$ cat config.mk
export PLATFORM = ihp-sg13g2
export DESIGN_NAME = issue_select_bank_flat
export DESIGN_NICKNAME = d
export VERILOG_FILES = /design/src/rtl/issue_select_bank_if.sv /design/src/rtl/issue_select_bank.sv /design/src/flat_wrapper.sv
export SDC_FILE = /design/constraint.sdc
export NUM_CORES = 1
export LEC_CHECK = 0
export BUFFER_PORTS_ARGS = -buffer_cell sg13g2_buf_4
export CAP_MARGIN = 20
export CORE_AREA = 20 20 200 149
export DETAILED_ROUTE_END_ITERATION = 8
export DIE_AREA = 0 0 220 169
export MAX_ROUTING_LAYER = Metal4
export PLACE_DENSITY = 0.79
export SLEW_MARGIN = 0
export SYNTH_ARGS = -nofsm -noshare
export SYNTH_HDL_FRONTEND = slang
export SYNTH_SLANG_ARGS = --single-unit
$ cat constraint.sdc
create_clock -name clock -period 2.59 [get_ports clock]
set_clock_uncertainty 0.2 [all_clocks]
set_input_delay 0.1295 -clock clock [delete_from_list [all_inputs] [get_ports clock]]
set_output_delay 0.1295 -clock clock [all_outputs]
set_load 0.02 [all_outputs]
$ cat src/rtl/issue_select_bank_if.sv
`default_nettype none
// ============================================================================
// Module      : issue_select_bank_if (with package issue_select_pkg)
// Description : RS entry type and the bus between one reservation-station
//               bank and its issue selector.
//                 master : RS / issue-stage side. Drives mispredict,
//                          rs_entries and fu_grants. Receives the clear
//                          outputs and the issue register.
//                 slave  : selector side.
// Revision    : 1.0 - initial release
// ============================================================================

package issue_select_pkg;
    localparam int ROB_IDX_W = 5;

    typedef struct packed {
        logic                 valid;
        logic                 src1_ready;
        logic                 src2_ready;
        logic                 rob_wrap;
        logic [ROB_IDX_W-1:0] rob_idx;
        logic [15:0]          payload;
    } rs_entry_t;
endpackage

interface issue_select_bank_if #(
    parameter int N_ENTRIES = 8,
    parameter int N_ISSUE   = 2
);
    import issue_select_pkg::*;

    localparam int IDX_W = $clog2(N_ENTRIES);
    localparam int CNT_W = $clog2(N_ISSUE + 1);

    logic               mispredict;
    rs_entry_t          rs_entries [N_ENTRIES];
    logic [N_ISSUE-1:0] fu_grants;
    logic [N_ISSUE-1:0] issue_clear_valid;
    logic [IDX_W-1:0]   issue_clear_idx [N_ISSUE];
    rs_entry_t          issue_entries [N_ISSUE];
    logic [CNT_W-1:0]   issue_count;

    modport master (
        output mispredict, rs_entries, fu_grants,
        input  issue_clear_valid, issue_clear_idx, issue_entries, issue_count
    );

    modport slave (
        input  mispredict, rs_entries, fu_grants,
        output issue_clear_valid, issue_clear_idx, issue_entries, issue_count
    );
endinterface

`default_nettype wire

$ cat src/rtl/issue_select_bank.sv
`default_nettype none
// ============================================================================
// Module      : issue_select_bank
// Description : Per-category issue selector. Picks up to N_ISSUE ready
//               entries from one RS bank, one per granted FU slot. Returns
//               combinational clear indices. Registers the picks into the
//               issue register.
//               Ranking is chosen with the ISSUE_AGE_ORDER_EN macro:
//                 defined   : oldest-first by (rob_wrap, rob_idx).
//                 undefined : round-robin starting at rr_q.
// Ports       : clock   - rising-edge clock
//               reset   - asynchronous, active-high
//               sel_if  - issue_select_bank_if.slave, which carries:
//                         mispredict, rs_entries and fu_grants (in);
//                         issue_clear_valid / issue_clear_idx (comb out);
//                         issue_entries / issue_count (registered out)
// Revision    : 1.0 - initial release
// ============================================================================

module issue_select_bank #(
    parameter  int N_ENTRIES = 8,
    parameter  int N_ISSUE   = 2,
    localparam int IDX_W     = $clog2(N_ENTRIES)
) (
    input  logic                clock,
    input  logic                reset,
    issue_select_bank_if.slave  sel_if
);
    import issue_select_pkg::*;

    localparam int CNT_W = $clog2(N_ISSUE + 1);
    localparam int ORD_W = IDX_W + 1;

    logic [N_ENTRIES-1:0] ready;
    logic [IDX_W-1:0]     rank [N_ENTRIES];
    logic [N_ISSUE-1:0]   clear_valid;
    logic [IDX_W-1:0]     clear_idx [N_ISSUE];
    rs_entry_t            entries_d [N_ISSUE];
    rs_entry_t            entries_q [N_ISSUE];
    logic [CNT_W-1:0]     count_d;
    logic [CNT_W-1:0]     count_q;

`ifdef ISSUE_AGE_ORDER_EN
    // a is older than b. Differing wraps mean b's ROB index already wrapped.
    function automatic logic older(input rs_entry_t a, input rs_entry_t b);
        if (a.rob_wrap == b.rob_wrap) begin
            return a.rob_idx < b.rob_idx;
        end
        return a.rob_idx > b.rob_idx;
    endfunction
`else
    logic [IDX_W-1:0] rr_q;
    logic [IDX_W-1:0] rr_d;

    // Distance of idx from the round-robin start, walking upward with wrap.
    function automatic logic [IDX_W:0] rr_pos(input int idx, input logic [IDX_W-1:0] ptr);
        logic [IDX_W:0] i_ext;
        i_ext = (IDX_W+1)'(idx);
        if (i_ext >= {1'b0, ptr}) begin
            return i_ext - {1'b0, ptr};
        end
        return i_ext + (IDX_W+1)'(N_ENTRIES) - {1'b0, ptr};
    endfunction
`endif

    always_comb begin : p_ready
        for (int i = 0; i < N_ENTRIES; i++) begin
            ready[i] = sel_if.rs_entries[i].valid & sel_if.rs_entries[i].src1_ready
                     & sel_if.rs_entries[i].src2_ready;
        end
    end

    // rank[i] = number of ready entries that beat entry i. Ranks are only
    // meaningful for ready entries.
    always_comb begin : p_rank
        for (int i = 0; i < N_ENTRIES; i++) begin
            rank[i] = '0;
            for (int j = 0; j < N_ENTRIES; j++) begin
                if (j != i && ready[j]) begin
`ifdef ISSUE_AGE_ORDER_EN
                    if (older(sel_if.rs_entries[j], sel_if.rs_entries[i]) ||
                        (!older(sel_if.rs_entries[i], sel_if.rs_entries[j]) && j < i)) begin
                        rank[i] = rank[i] + IDX_W'(1);
                    end
`else
                    if (rr_pos(j, rr_q) < rr_pos(i, rr_q)) begin
                        rank[i] = rank[i] + IDX_W'(1);
                    end
`endif
                end
            end
        end
    end

    // The n-th granted slot takes the ready entry of rank n. Each entry has
    // a single rank, so two slots can never clear the same index. The
    // first-match guard keeps each slot one-hot even if ranks collide.
    always_comb begin : p_select
        logic [ORD_W-1:0] ord;
        logic             found;
        ord   = '0;
        found = 1'b0;
        for (int k = 0; k < N_ISSUE; k++) begin
            found          = 1'b0;
            clear_valid[k] = 1'b0;
            clear_idx[k]   = '0;
            entries_d[k]   = '0;
            if (sel_if.fu_grants[k]) begin
                for (int i = 0; i < N_ENTRIES; i++) begin
                    if (!found && ready[i] && ({1'b0, rank[i]} == ord)) begin
                        found        = 1'b1;
                        clear_idx[k] = IDX_W'(i);
                        entries_d[k] = sel_if.rs_entries[i];
                    end
                end
                ord = ord + ORD_W'(1);
            end
            if (found && !sel_if.mispredict && !reset) begin
                clear_valid[k] = 1'b1;
            end else begin
                clear_idx[k] = '0;
                entries_d[k] = '0;
            end
        end
    end

    always_comb begin : p_count
        count_d = '0;
        for (int k = 0; k < N_ISSUE; k++) begin
            if (clear_valid[k]) begin
                count_d = count_d + CNT_W'(1);
            end
        end
    end

    always_ff @(posedge clock or posedge reset) begin : p_issue_reg
        if (reset) begin
            for (int k = 0; k < N_ISSUE; k++) begin
                entries_q[k] <= '0;
            end
            count_q <= '0;
        end else begin
            for (int k = 0; k < N_ISSUE; k++) begin
                entries_q[k] <= entries_d[k];
            end
            count_q <= count_d;
        end
    end

`ifndef ISSUE_AGE_ORDER_EN
    // The highest valid slot holds the lowest-priority pick. The next scan
    // starts just past it.
    always_comb begin : p_rr_next
        rr_d = rr_q;
        for (int k = 0; k < N_ISSUE; k++) begin
            if (clear_valid[k]) begin
                rr_d = (clear_idx[k] == IDX_W'(N_ENTRIES - 1)) ? '0 : clear_idx[k] + IDX_W'(1);
            end
        end
    end

    always_ff @(posedge clock or posedge reset) begin : p_rr_reg
        if (reset) begin
            rr_q <= '0;
        end else begin
            rr_q <= rr_d;
        end
    end
`endif

    assign sel_if.issue_clear_valid = clear_valid;
    assign sel_if.issue_clear_idx   = clear_idx;
    assign sel_if.issue_entries     = entries_q;
    assign sel_if.issue_count       = count_q;

endmodule

`default_nettype wire

$ cat src/flat_wrapper.sv
// flat-port wrapper written by rule: the top's interface ports become plain ports
module issue_select_bank_flat import issue_select_pkg::*;
#(
    parameter  int N_ENTRIES = 8,
    parameter  int N_ISSUE   = 2,
    localparam int IDX_W     = $clog2(N_ENTRIES)
)
  (clock, reset, sel_if_mispredict, sel_if_rs_entries, sel_if_fu_grants, sel_if_issue_clear_valid, sel_if_issue_clear_idx, sel_if_issue_entries, sel_if_issue_count);
  issue_select_bank_if #(.N_ENTRIES(N_ENTRIES), .N_ISSUE(N_ISSUE)) sel_if_i ();
  input  logic clock;
  input  logic reset;
  input wire logic [$bits(sel_if_i.mispredict)-1:0] sel_if_mispredict;
  input wire logic [$bits(sel_if_i.rs_entries)-1:0] sel_if_rs_entries;
  input wire logic [$bits(sel_if_i.fu_grants)-1:0] sel_if_fu_grants;
  output wire logic [$bits(sel_if_i.issue_clear_valid)-1:0] sel_if_issue_clear_valid;
  output wire logic [$bits(sel_if_i.issue_clear_idx)-1:0] sel_if_issue_clear_idx;
  output wire logic [$bits(sel_if_i.issue_entries)-1:0] sel_if_issue_entries;
  output wire logic [$bits(sel_if_i.issue_count)-1:0] sel_if_issue_count;
  assign sel_if_i.mispredict = sel_if_mispredict;
  assign sel_if_i.rs_entries = {>>{sel_if_rs_entries}};
  assign sel_if_i.fu_grants = sel_if_fu_grants;
  assign sel_if_issue_clear_valid = sel_if_i.issue_clear_valid;
  assign sel_if_issue_clear_idx = {>>{sel_if_i.issue_clear_idx}};
  assign sel_if_issue_entries = {>>{sel_if_i.issue_entries}};
  assign sel_if_issue_count = sel_if_i.issue_count;
  issue_select_bank #(.N_ENTRIES(N_ENTRIES), .N_ISSUE(N_ISSUE)) u_core (.clock(clock), .reset(reset), .sel_if(sel_if_i));
endmodule
==> flow_metrics.env, run 1 <==
export IMPL_yosysWarnings=1
export IMPL_pwr_share_comb=0.546
export IMPL_drc=0
export IMPL_std_cell_rows=33
export IMPL_synth_top_area_share=0.239
export IMPL_numPortBuffers=264
export IMPL_worstPathCellList="buf_8 > inv_4 > a221oi_1 > and4_2 > a21oi_2 > xnor2_1 > buf_2 > buf_1 > mux2_1 > and3_1 > or3_1 > nor4_2 > a21o_2 > buf_8 > nor4_2 > a221oi_1"
export IMPL_diodes=0
export IMPL_die_width_um=220
export IMPL_antenna_found_initial=0
export IMPL_clock_fmax_ghz=0.337
export IMPL_n_fill_cell=903
export IMPL_postLayoutCellArea_mm2=0.0176
export IMPL_cts_root_buf="buf_8"
export IMPL_initial_core_util=0.468
export IMPL_crit_required_ps=2380
export IMPL_worst_pin_slew_ps=317
export IMPL_worstHoldPathType="in -> reg"
export IMPL_stdcell_count=1347
export IMPL_critical_path_class="reg -> reg"
export IMPL_synthesis_area_mm2=0.0105
export IMPL_totalWireLength_um=47500
export IMPL_fin_crit_sh=1.14
export IMPL_grt_max_degree=9
export IMPL_p_sw_uw=1340
export IMPL_h_tree_depth=3
export IMPL_firstDrtPassIters=4
export IMPL_track_usage=0.222
export IMPL_layout_commonest_cell="buf_4"
export IMPL_seqPwrFrac=0.322
export IMPL_area_growth_pct=67.9
export IMPL_drive_gt1_frac=0.318
export IMPL_setup_slack_ps=-374
export IMPL_ys_seq_area_frac=0.239
export IMPL_first_iter_violations=861
export IMPL_synth_area_per_cell_um2=12.5
export IMPL_cp_arrival_ps=2750
export IMPL_vias_per_cell=7.15
export IMPL_path_max_fanout=7
export IMPL_dp_cells=1231
export IMPL_synth_cell_types=37
export IMPL_ys_seq_elements=51
export IMPL_synth_nets=1042
export IMPL_grt_overflow_total=0
export IMPL_holdWs_ps=13.8
export IMPL_finalSetupViolations=58
export IMPL_clk_pin_slew_ps=30
export IMPL_finalWeightedCongestion=0.813
export IMPL_pwr_share_clk=0.132
export IMPL_grt_pass1_wl_um=67700
export IMPL_boundaryPins=265
export IMPL_tns_ps=-12110
export IMPL_switching_share=0.368
export IMPL_vias=9631
export IMPL_chipHeight_um=169
export IMPL_maxCapViolCount=0
export IMPL_cp_end_kind="flop"
export IMPL_p_int_uw=2300
export IMPL_hold_violations=0
export IMPL_syn_inst=837
export IMPL_core_mm2=0.0224
export IMPL_relSlewSlack=0.874
export IMPL_detailed_place_area_mm2=0.0153
export IMPL_wl_per_cell_um=35.3
export IMPL_cp_slowest_stage_delay_ps=270
export IMPL_rsz0062_at_grt="true"
export IMPL_nWellTaps=0
export IMPL_status="complete, but fails checks"
export IMPL_drv_slew=0
export IMPL_mostFrequentLayoutCells="buf_4, buf_1, a22oi_1"
export IMPL_period_minus_slack_ps=2960
export IMPL_first_global_vias=9252
export IMPL_cts_sinks=51
export IMPL_p_leak_uw=0.489
export IMPL_violations="negative setup slack"
export IMPL_cpMaxStageDelayCell="a221oi_1"
export IMPL_layout_nets=1549
export IMPL_ir_drop_uv=4800
export IMPL_start_kind="flop"
export IMPL_numCtsBuffers=9
export IMPL_clockBufferDepth=2
export IMPL_powerDensity_mw_per_mm2=207
export IMPL_cts_tree="built"
export IMPL_dieArea_mm2=0.0372
export IMPL_worstSkewPairLatency_ps=180
export IMPL_route_antenna_remaining_nets=0
export IMPL_fanout_violations=0
export IMPL_synth_area_leader_cell="dfrbpq_1"
export IMPL_dp_hpwl_um=35700
export IMPL_synth_area_leaders="dfrbpq_1, a22oi_1, a221oi_1"
## worst max-delay path: cells and delay by family (launching register included)
| kind | cells | cell delay, ps |
|---|---|---|
| compound gates | 4 | 690 |
| buf+inv | 5 | 450 |
| mux | 1 | 170 |
| xor+xnor | 1 | 180 |
| flops | 1 | 260 |
| simple gates | 5 | 800 |
## stage by stage
stage                     setup WS [ps]   util  total power (µW)
after floorplan                    10.6      -              2130
after global placement             -160  0.685              2770
after detailed placement           -243  0.685              2790
after CTS                          -110  0.763              3430
after global routing               -426  0.785              3790
final                              -374  0.785              3640
## kinds of logic after synthesis
kind of cell | count (synthesis) | synth area share
XOR/XNOR | 24 | 0.0333
multiplexers | 9 | 0.0156
AND/OR/NAND/NOR | 323 | 0.275
buffers and inverters | 122 | 0.113
AO/OA/AOI/OAI | 308 | 0.325
flip-flops | 51 | 0.239
## layer usage
layer | track usage | wire length (µm) | vias up
Metal1 | - | - | 4217
Metal2 | 0.383 | 21200 | 4504
Metal3 | 0.258 | 20900 | 910
Metal4 | 0.0140 | 5410 | 0
Metal5 | - | 0 | -
## synthesized netlist by cell type
master	n
a22oi_1	117
nand2_1	81
buf_1	74
nand3_1	67
a21oi_1	66
nor2_1	66
a221oi_1	63
dfrbpq_1	51
o21ai_1	49
xnor2_1	21
buf_2	16
nand4_1	15
nor3_1	15
buf_8	14
nand2b_1	14
nor4_1	11
a21o_1	10
and2_1	10
and3_1	10
mux2_1	9
inv_1	8
buf_4	7
or3_1	7
and4_1	6
nor2b_1	6
nand3b_1	4
or2_1	4
nor4_2	3
xor2_1	3
a21oi_2	2
inv_2	2
a21o_2	1
inv_4	1
nand2b_2	1
nor2_2	1
nor3_2	1
or4_1	1
## what timing repair did
action | 4_1_cts | 5_1_grt
endpoints found under the setup margin | 59 | 59
cloned | 0 | 0
hold endpoints to repair | 39 | 0
pin swaps | 38 | 38
setup buffers | 37 | 16
hold buffers | 54 | 0
resized for setup | 72 | 59
## power groups by stage
| stage | logic, µW | registers [µW] | clock network [µW] |
|---|---|---|---|
| 2_1_floorplan | 961 | 1160 | 0 |
| 3_3_place_gp | 1590 | 1180 | 0 |
| 3_5_place_dp | 1620 | 1180 | 0 |
| 4_1_cts | 1780 | 1170 | 480 |
| 5_1_grt | 2090 | 1180 | 517 |
| 6_report | 1990 | 1170 | 481 |
## layout make-up
| class | instances | area, µm² | share of cell area |
|---|---|---|---|
| multi-input cells | 664 | 7050 | 0.401 |
| clock inverters | 5 | 27.2 | 0.00155 |
| flip-flops and latches | 51 | 2500 | 0.142 |
| clock buffers | 9 | 212 | 0.0121 |
| inverters | 11 | 78.0 | 0.00444 |
| repair buffers | 607 | 7710 | 0.439 |
## flip-flops by register name, summed over array words and instances, names as in the netlist
name and cells:
u_core.rr_q 3, u_core.sel_if.issue_count 2, u_core.sel_if.issue_entries 46
## worst paths after layout
path,to,slack [ps],cells past startpoint,start
worst min-delay path,u_core.sel_if.issue_entries[11],10,3,sel_if_rs_entries[61]
worst max register to register,u_core.rr_q[2],-370,16,u_core.rr_q[1]
max in group asynchronous,u_core.sel_if.issue_entries[6],1490,5,reset
worst max-delay path,u_core.rr_q[2],-370,16,u_core.rr_q[1]
worst min register to register,u_core.rr_q[1],580,4,u_core.rr_q[1]
min in group asynchronous,u_core.sel_if.issue_count[1],20,2,reset
No activity file was read; power rests on OpenSTA's default activity.
==> inputs of run 2 (changes only) <==
- SKIP_CTS_REPAIR_TIMING: not set -> 1
==> run 2 against run 1 <==
  * The flow still finishes with violations (negative setup slack)
  * Die area unchanged
  * Utilization down 1.6 points
  * Setup slack better by 46 ps
  * Worst hold slack worse by 13 ps
  * Critical path depth down 1
  * Cell area down 2.1%
  * Sequential share of layout area up 0.30 points
  * Largest power group unchanged
==> flow_metrics.env, run 2 (same netlist as run 1, synthesis figures left out) <==
export IMPL_status="complete, but fails checks"
export IMPL_violations="negative setup slack"
export IMPL_path_delay_family="simple AND/OR/NAND/NOR gates"
export IMPL_cp_depth=15
export IMPL_place_ws_ps=-243
export IMPL_antenna_found_initial=0
export IMPL_grt_overflow_total=0
export IMPL_area_growth_pct=64.4
export IMPL_totalWireLength_um=45500
export IMPL_layout_commonest_cell="buf_4"
export IMPL_start_kind="flop"
export IMPL_clk_pin_slew_ps=40
export IMPL_drive_gt1_frac=0.311
export IMPL_nWellTaps=0
export IMPL_grt_pass1_wl_um=62200
export IMPL_relSlewSlack=0.885
export IMPL_power_uw=3600
export IMPL_p_leak_uw=0.500
export IMPL_vias_per_cell=7.03
export IMPL_dp_hpwl_um=35700
export IMPL_cpMaxStageDelayCell="dfrbpq_2"
export IMPL_cts_sinks=51
export IMPL_path_max_fanout=7
export IMPL_critical_path_class="reg -> out"
export IMPL_powerDensity_mw_per_mm2=209
export IMPL_metal3_length_um=20200
export IMPL_setup_slack_ps=-328
export IMPL_mostFrequentLayoutCells="buf_4, buf_1, a22oi_1"
export IMPL_numPortBuffers=264
export IMPL_top_layer="Metal4"
export IMPL_r2r_cells=15
export IMPL_wl_metal2_um=20600
export IMPL_seqPwrFrac=0.326
export IMPL_cpMostUsedCell="a221oi_1"
export IMPL_dieArea_mm2=0.0372
export IMPL_largest_register_ffs=46
export IMPL_initial_core_util=0.468
export IMPL_drv_slew=0
export IMPL_cp_slowest_stage_delay_ps=260
export IMPL_period_minus_slack_ps=2920
export IMPL_p_sw_uw=1310
export IMPL_diodes=0
export IMPL_route_metal4_wl_um=4610
export IMPL_chipHeight_um=169
export IMPL_p_int_uw=2290
export IMPL_vias=9323
export IMPL_pwr_share_clk=0.135
export IMPL_hold_depth=3
export IMPL_fin_crit_sh=1.13
export IMPL_worstSkewPairLatency_ps=180
export IMPL_layout_nets=1529
export IMPL_h_tree_depth=3
export IMPL_cp_end_kind="output pin"
export IMPL_firstDrtPassIters=5
export IMPL_worst_pin_slew_ps=288
export IMPL_postLayoutCellArea_mm2=0.0172
export IMPL_rsz0062_at_grt="true"
export IMPL_first_iter_violations=747
export IMPL_drc=0
export IMPL_wl_per_cell_um=34.3
export IMPL_finalWeightedCongestion=0.813
export IMPL_grt_max_degree=9
export IMPL_switching_share=0.363
export IMPL_hold_violations=0
export IMPL_first_global_vias=8663
export IMPL_ir_drop_uv=5280
export IMPL_n_fill_cell=960
export IMPL_die_width_um=220
export IMPL_worstHoldPathType="in -> reg"
export IMPL_numCtsBuffers=9
export IMPL_tns_ps=-10530
export IMPL_maxCapViolCount=0
export IMPL_stdcell_count=1327
export IMPL_cts_root_buf="buf_8"
export IMPL_cp_arrival_ps=2590
export IMPL_clockBufferDepth=2
export IMPL_dp_cells=1231
export IMPL_boundaryPins=265
export IMPL_core_mm2=0.0224
export IMPL_std_cell_rows=33
export IMPL_detailed_place_area_mm2=0.0153
export IMPL_route_antenna_remaining_nets=0
export IMPL_crit_required_ps=2260
export IMPL_clock_fmax_ghz=0.343
export IMPL_track_usage=0.204
export IMPL_fanout_violations=0
export IMPL_worstPathCellList="buf_8 > inv_8 > a221oi_1 > and4_2 > a21oi_2 > xnor2_1 > mux2_1 > a221oi_1 > buf_2 > a221oi_1 > nor4_2 > and2_2 > nor2_1 > a21oi_2 > buf_8"
export IMPL_cts_tree="built"
export IMPL_cp_buffers_inverters=4
export IMPL_finalSetupViolations=58
export IMPL_pwr_share_comb=0.539
[run 2: path summary, 6_finish.rpt]
check	slack, ps	endpoint	start
setup / recovery	-330	sel_if_issue_clear_idx[3]	u_core.rr_q[1]
hold / removal	1	u_core.sel_if.issue_entries[21]	sel_if_rs_entries[71]
setup reg to reg	-270	u_core.rr_q[1]	u_core.rr_q[1]
hold reg to reg	580	u_core.rr_q[1]	u_core.rr_q[1]
max in group asynchronous	1480	u_core.sel_if.issue_entries[6]	reset
min in group asynchronous	10	u_core.sel_if.issue_count[1]	reset
[run 2: layout make-up]
cell class	count	area, µm²	area share
clock buffers	9	212	0.0123
clock inverters	5	27.2	0.00158
inverters	11	85.3	0.00495
multi-input cells	664	6960	0.404
flip-flops and latches	51	2500	0.145
repair buffers	587	7430	0.431
[run 2: power groups by stage]
stage / clock (µW) / combinational, µW / sequential (µW)
after detailed placement: 0 / 1620 / 1180
final: 487 / 1940 / 1170
after floorplan: 0 / 961 / 1160
after CTS: 480 / 1630 / 1170
after global routing: 520 / 2050 / 1180
after global placement: 0 / 1590 / 1180
[run 2: worst min-delay path: stages]
cell and delay, ps:
buf_4 70, a221oi_1 70, a21oi_1 60
[run 2: routing by layer]
metal   GRT usage  vias up
Metal1          -     4181
Metal2      0.343     4346
Metal4    0.00552        0
Metal5          -        -
Metal3      0.249      796
[run 2: stage by stage]
step / util / hold slack [ps]
3_5_place_dp: 0.685 / 148
4_1_cts: 0.695 / -51.4
6_report: 0.769 / 1.01
2_1_floorplan: - / 68.9
5_1_grt: 0.769 / -8.06
3_3_place_gp: 0.685 / 141
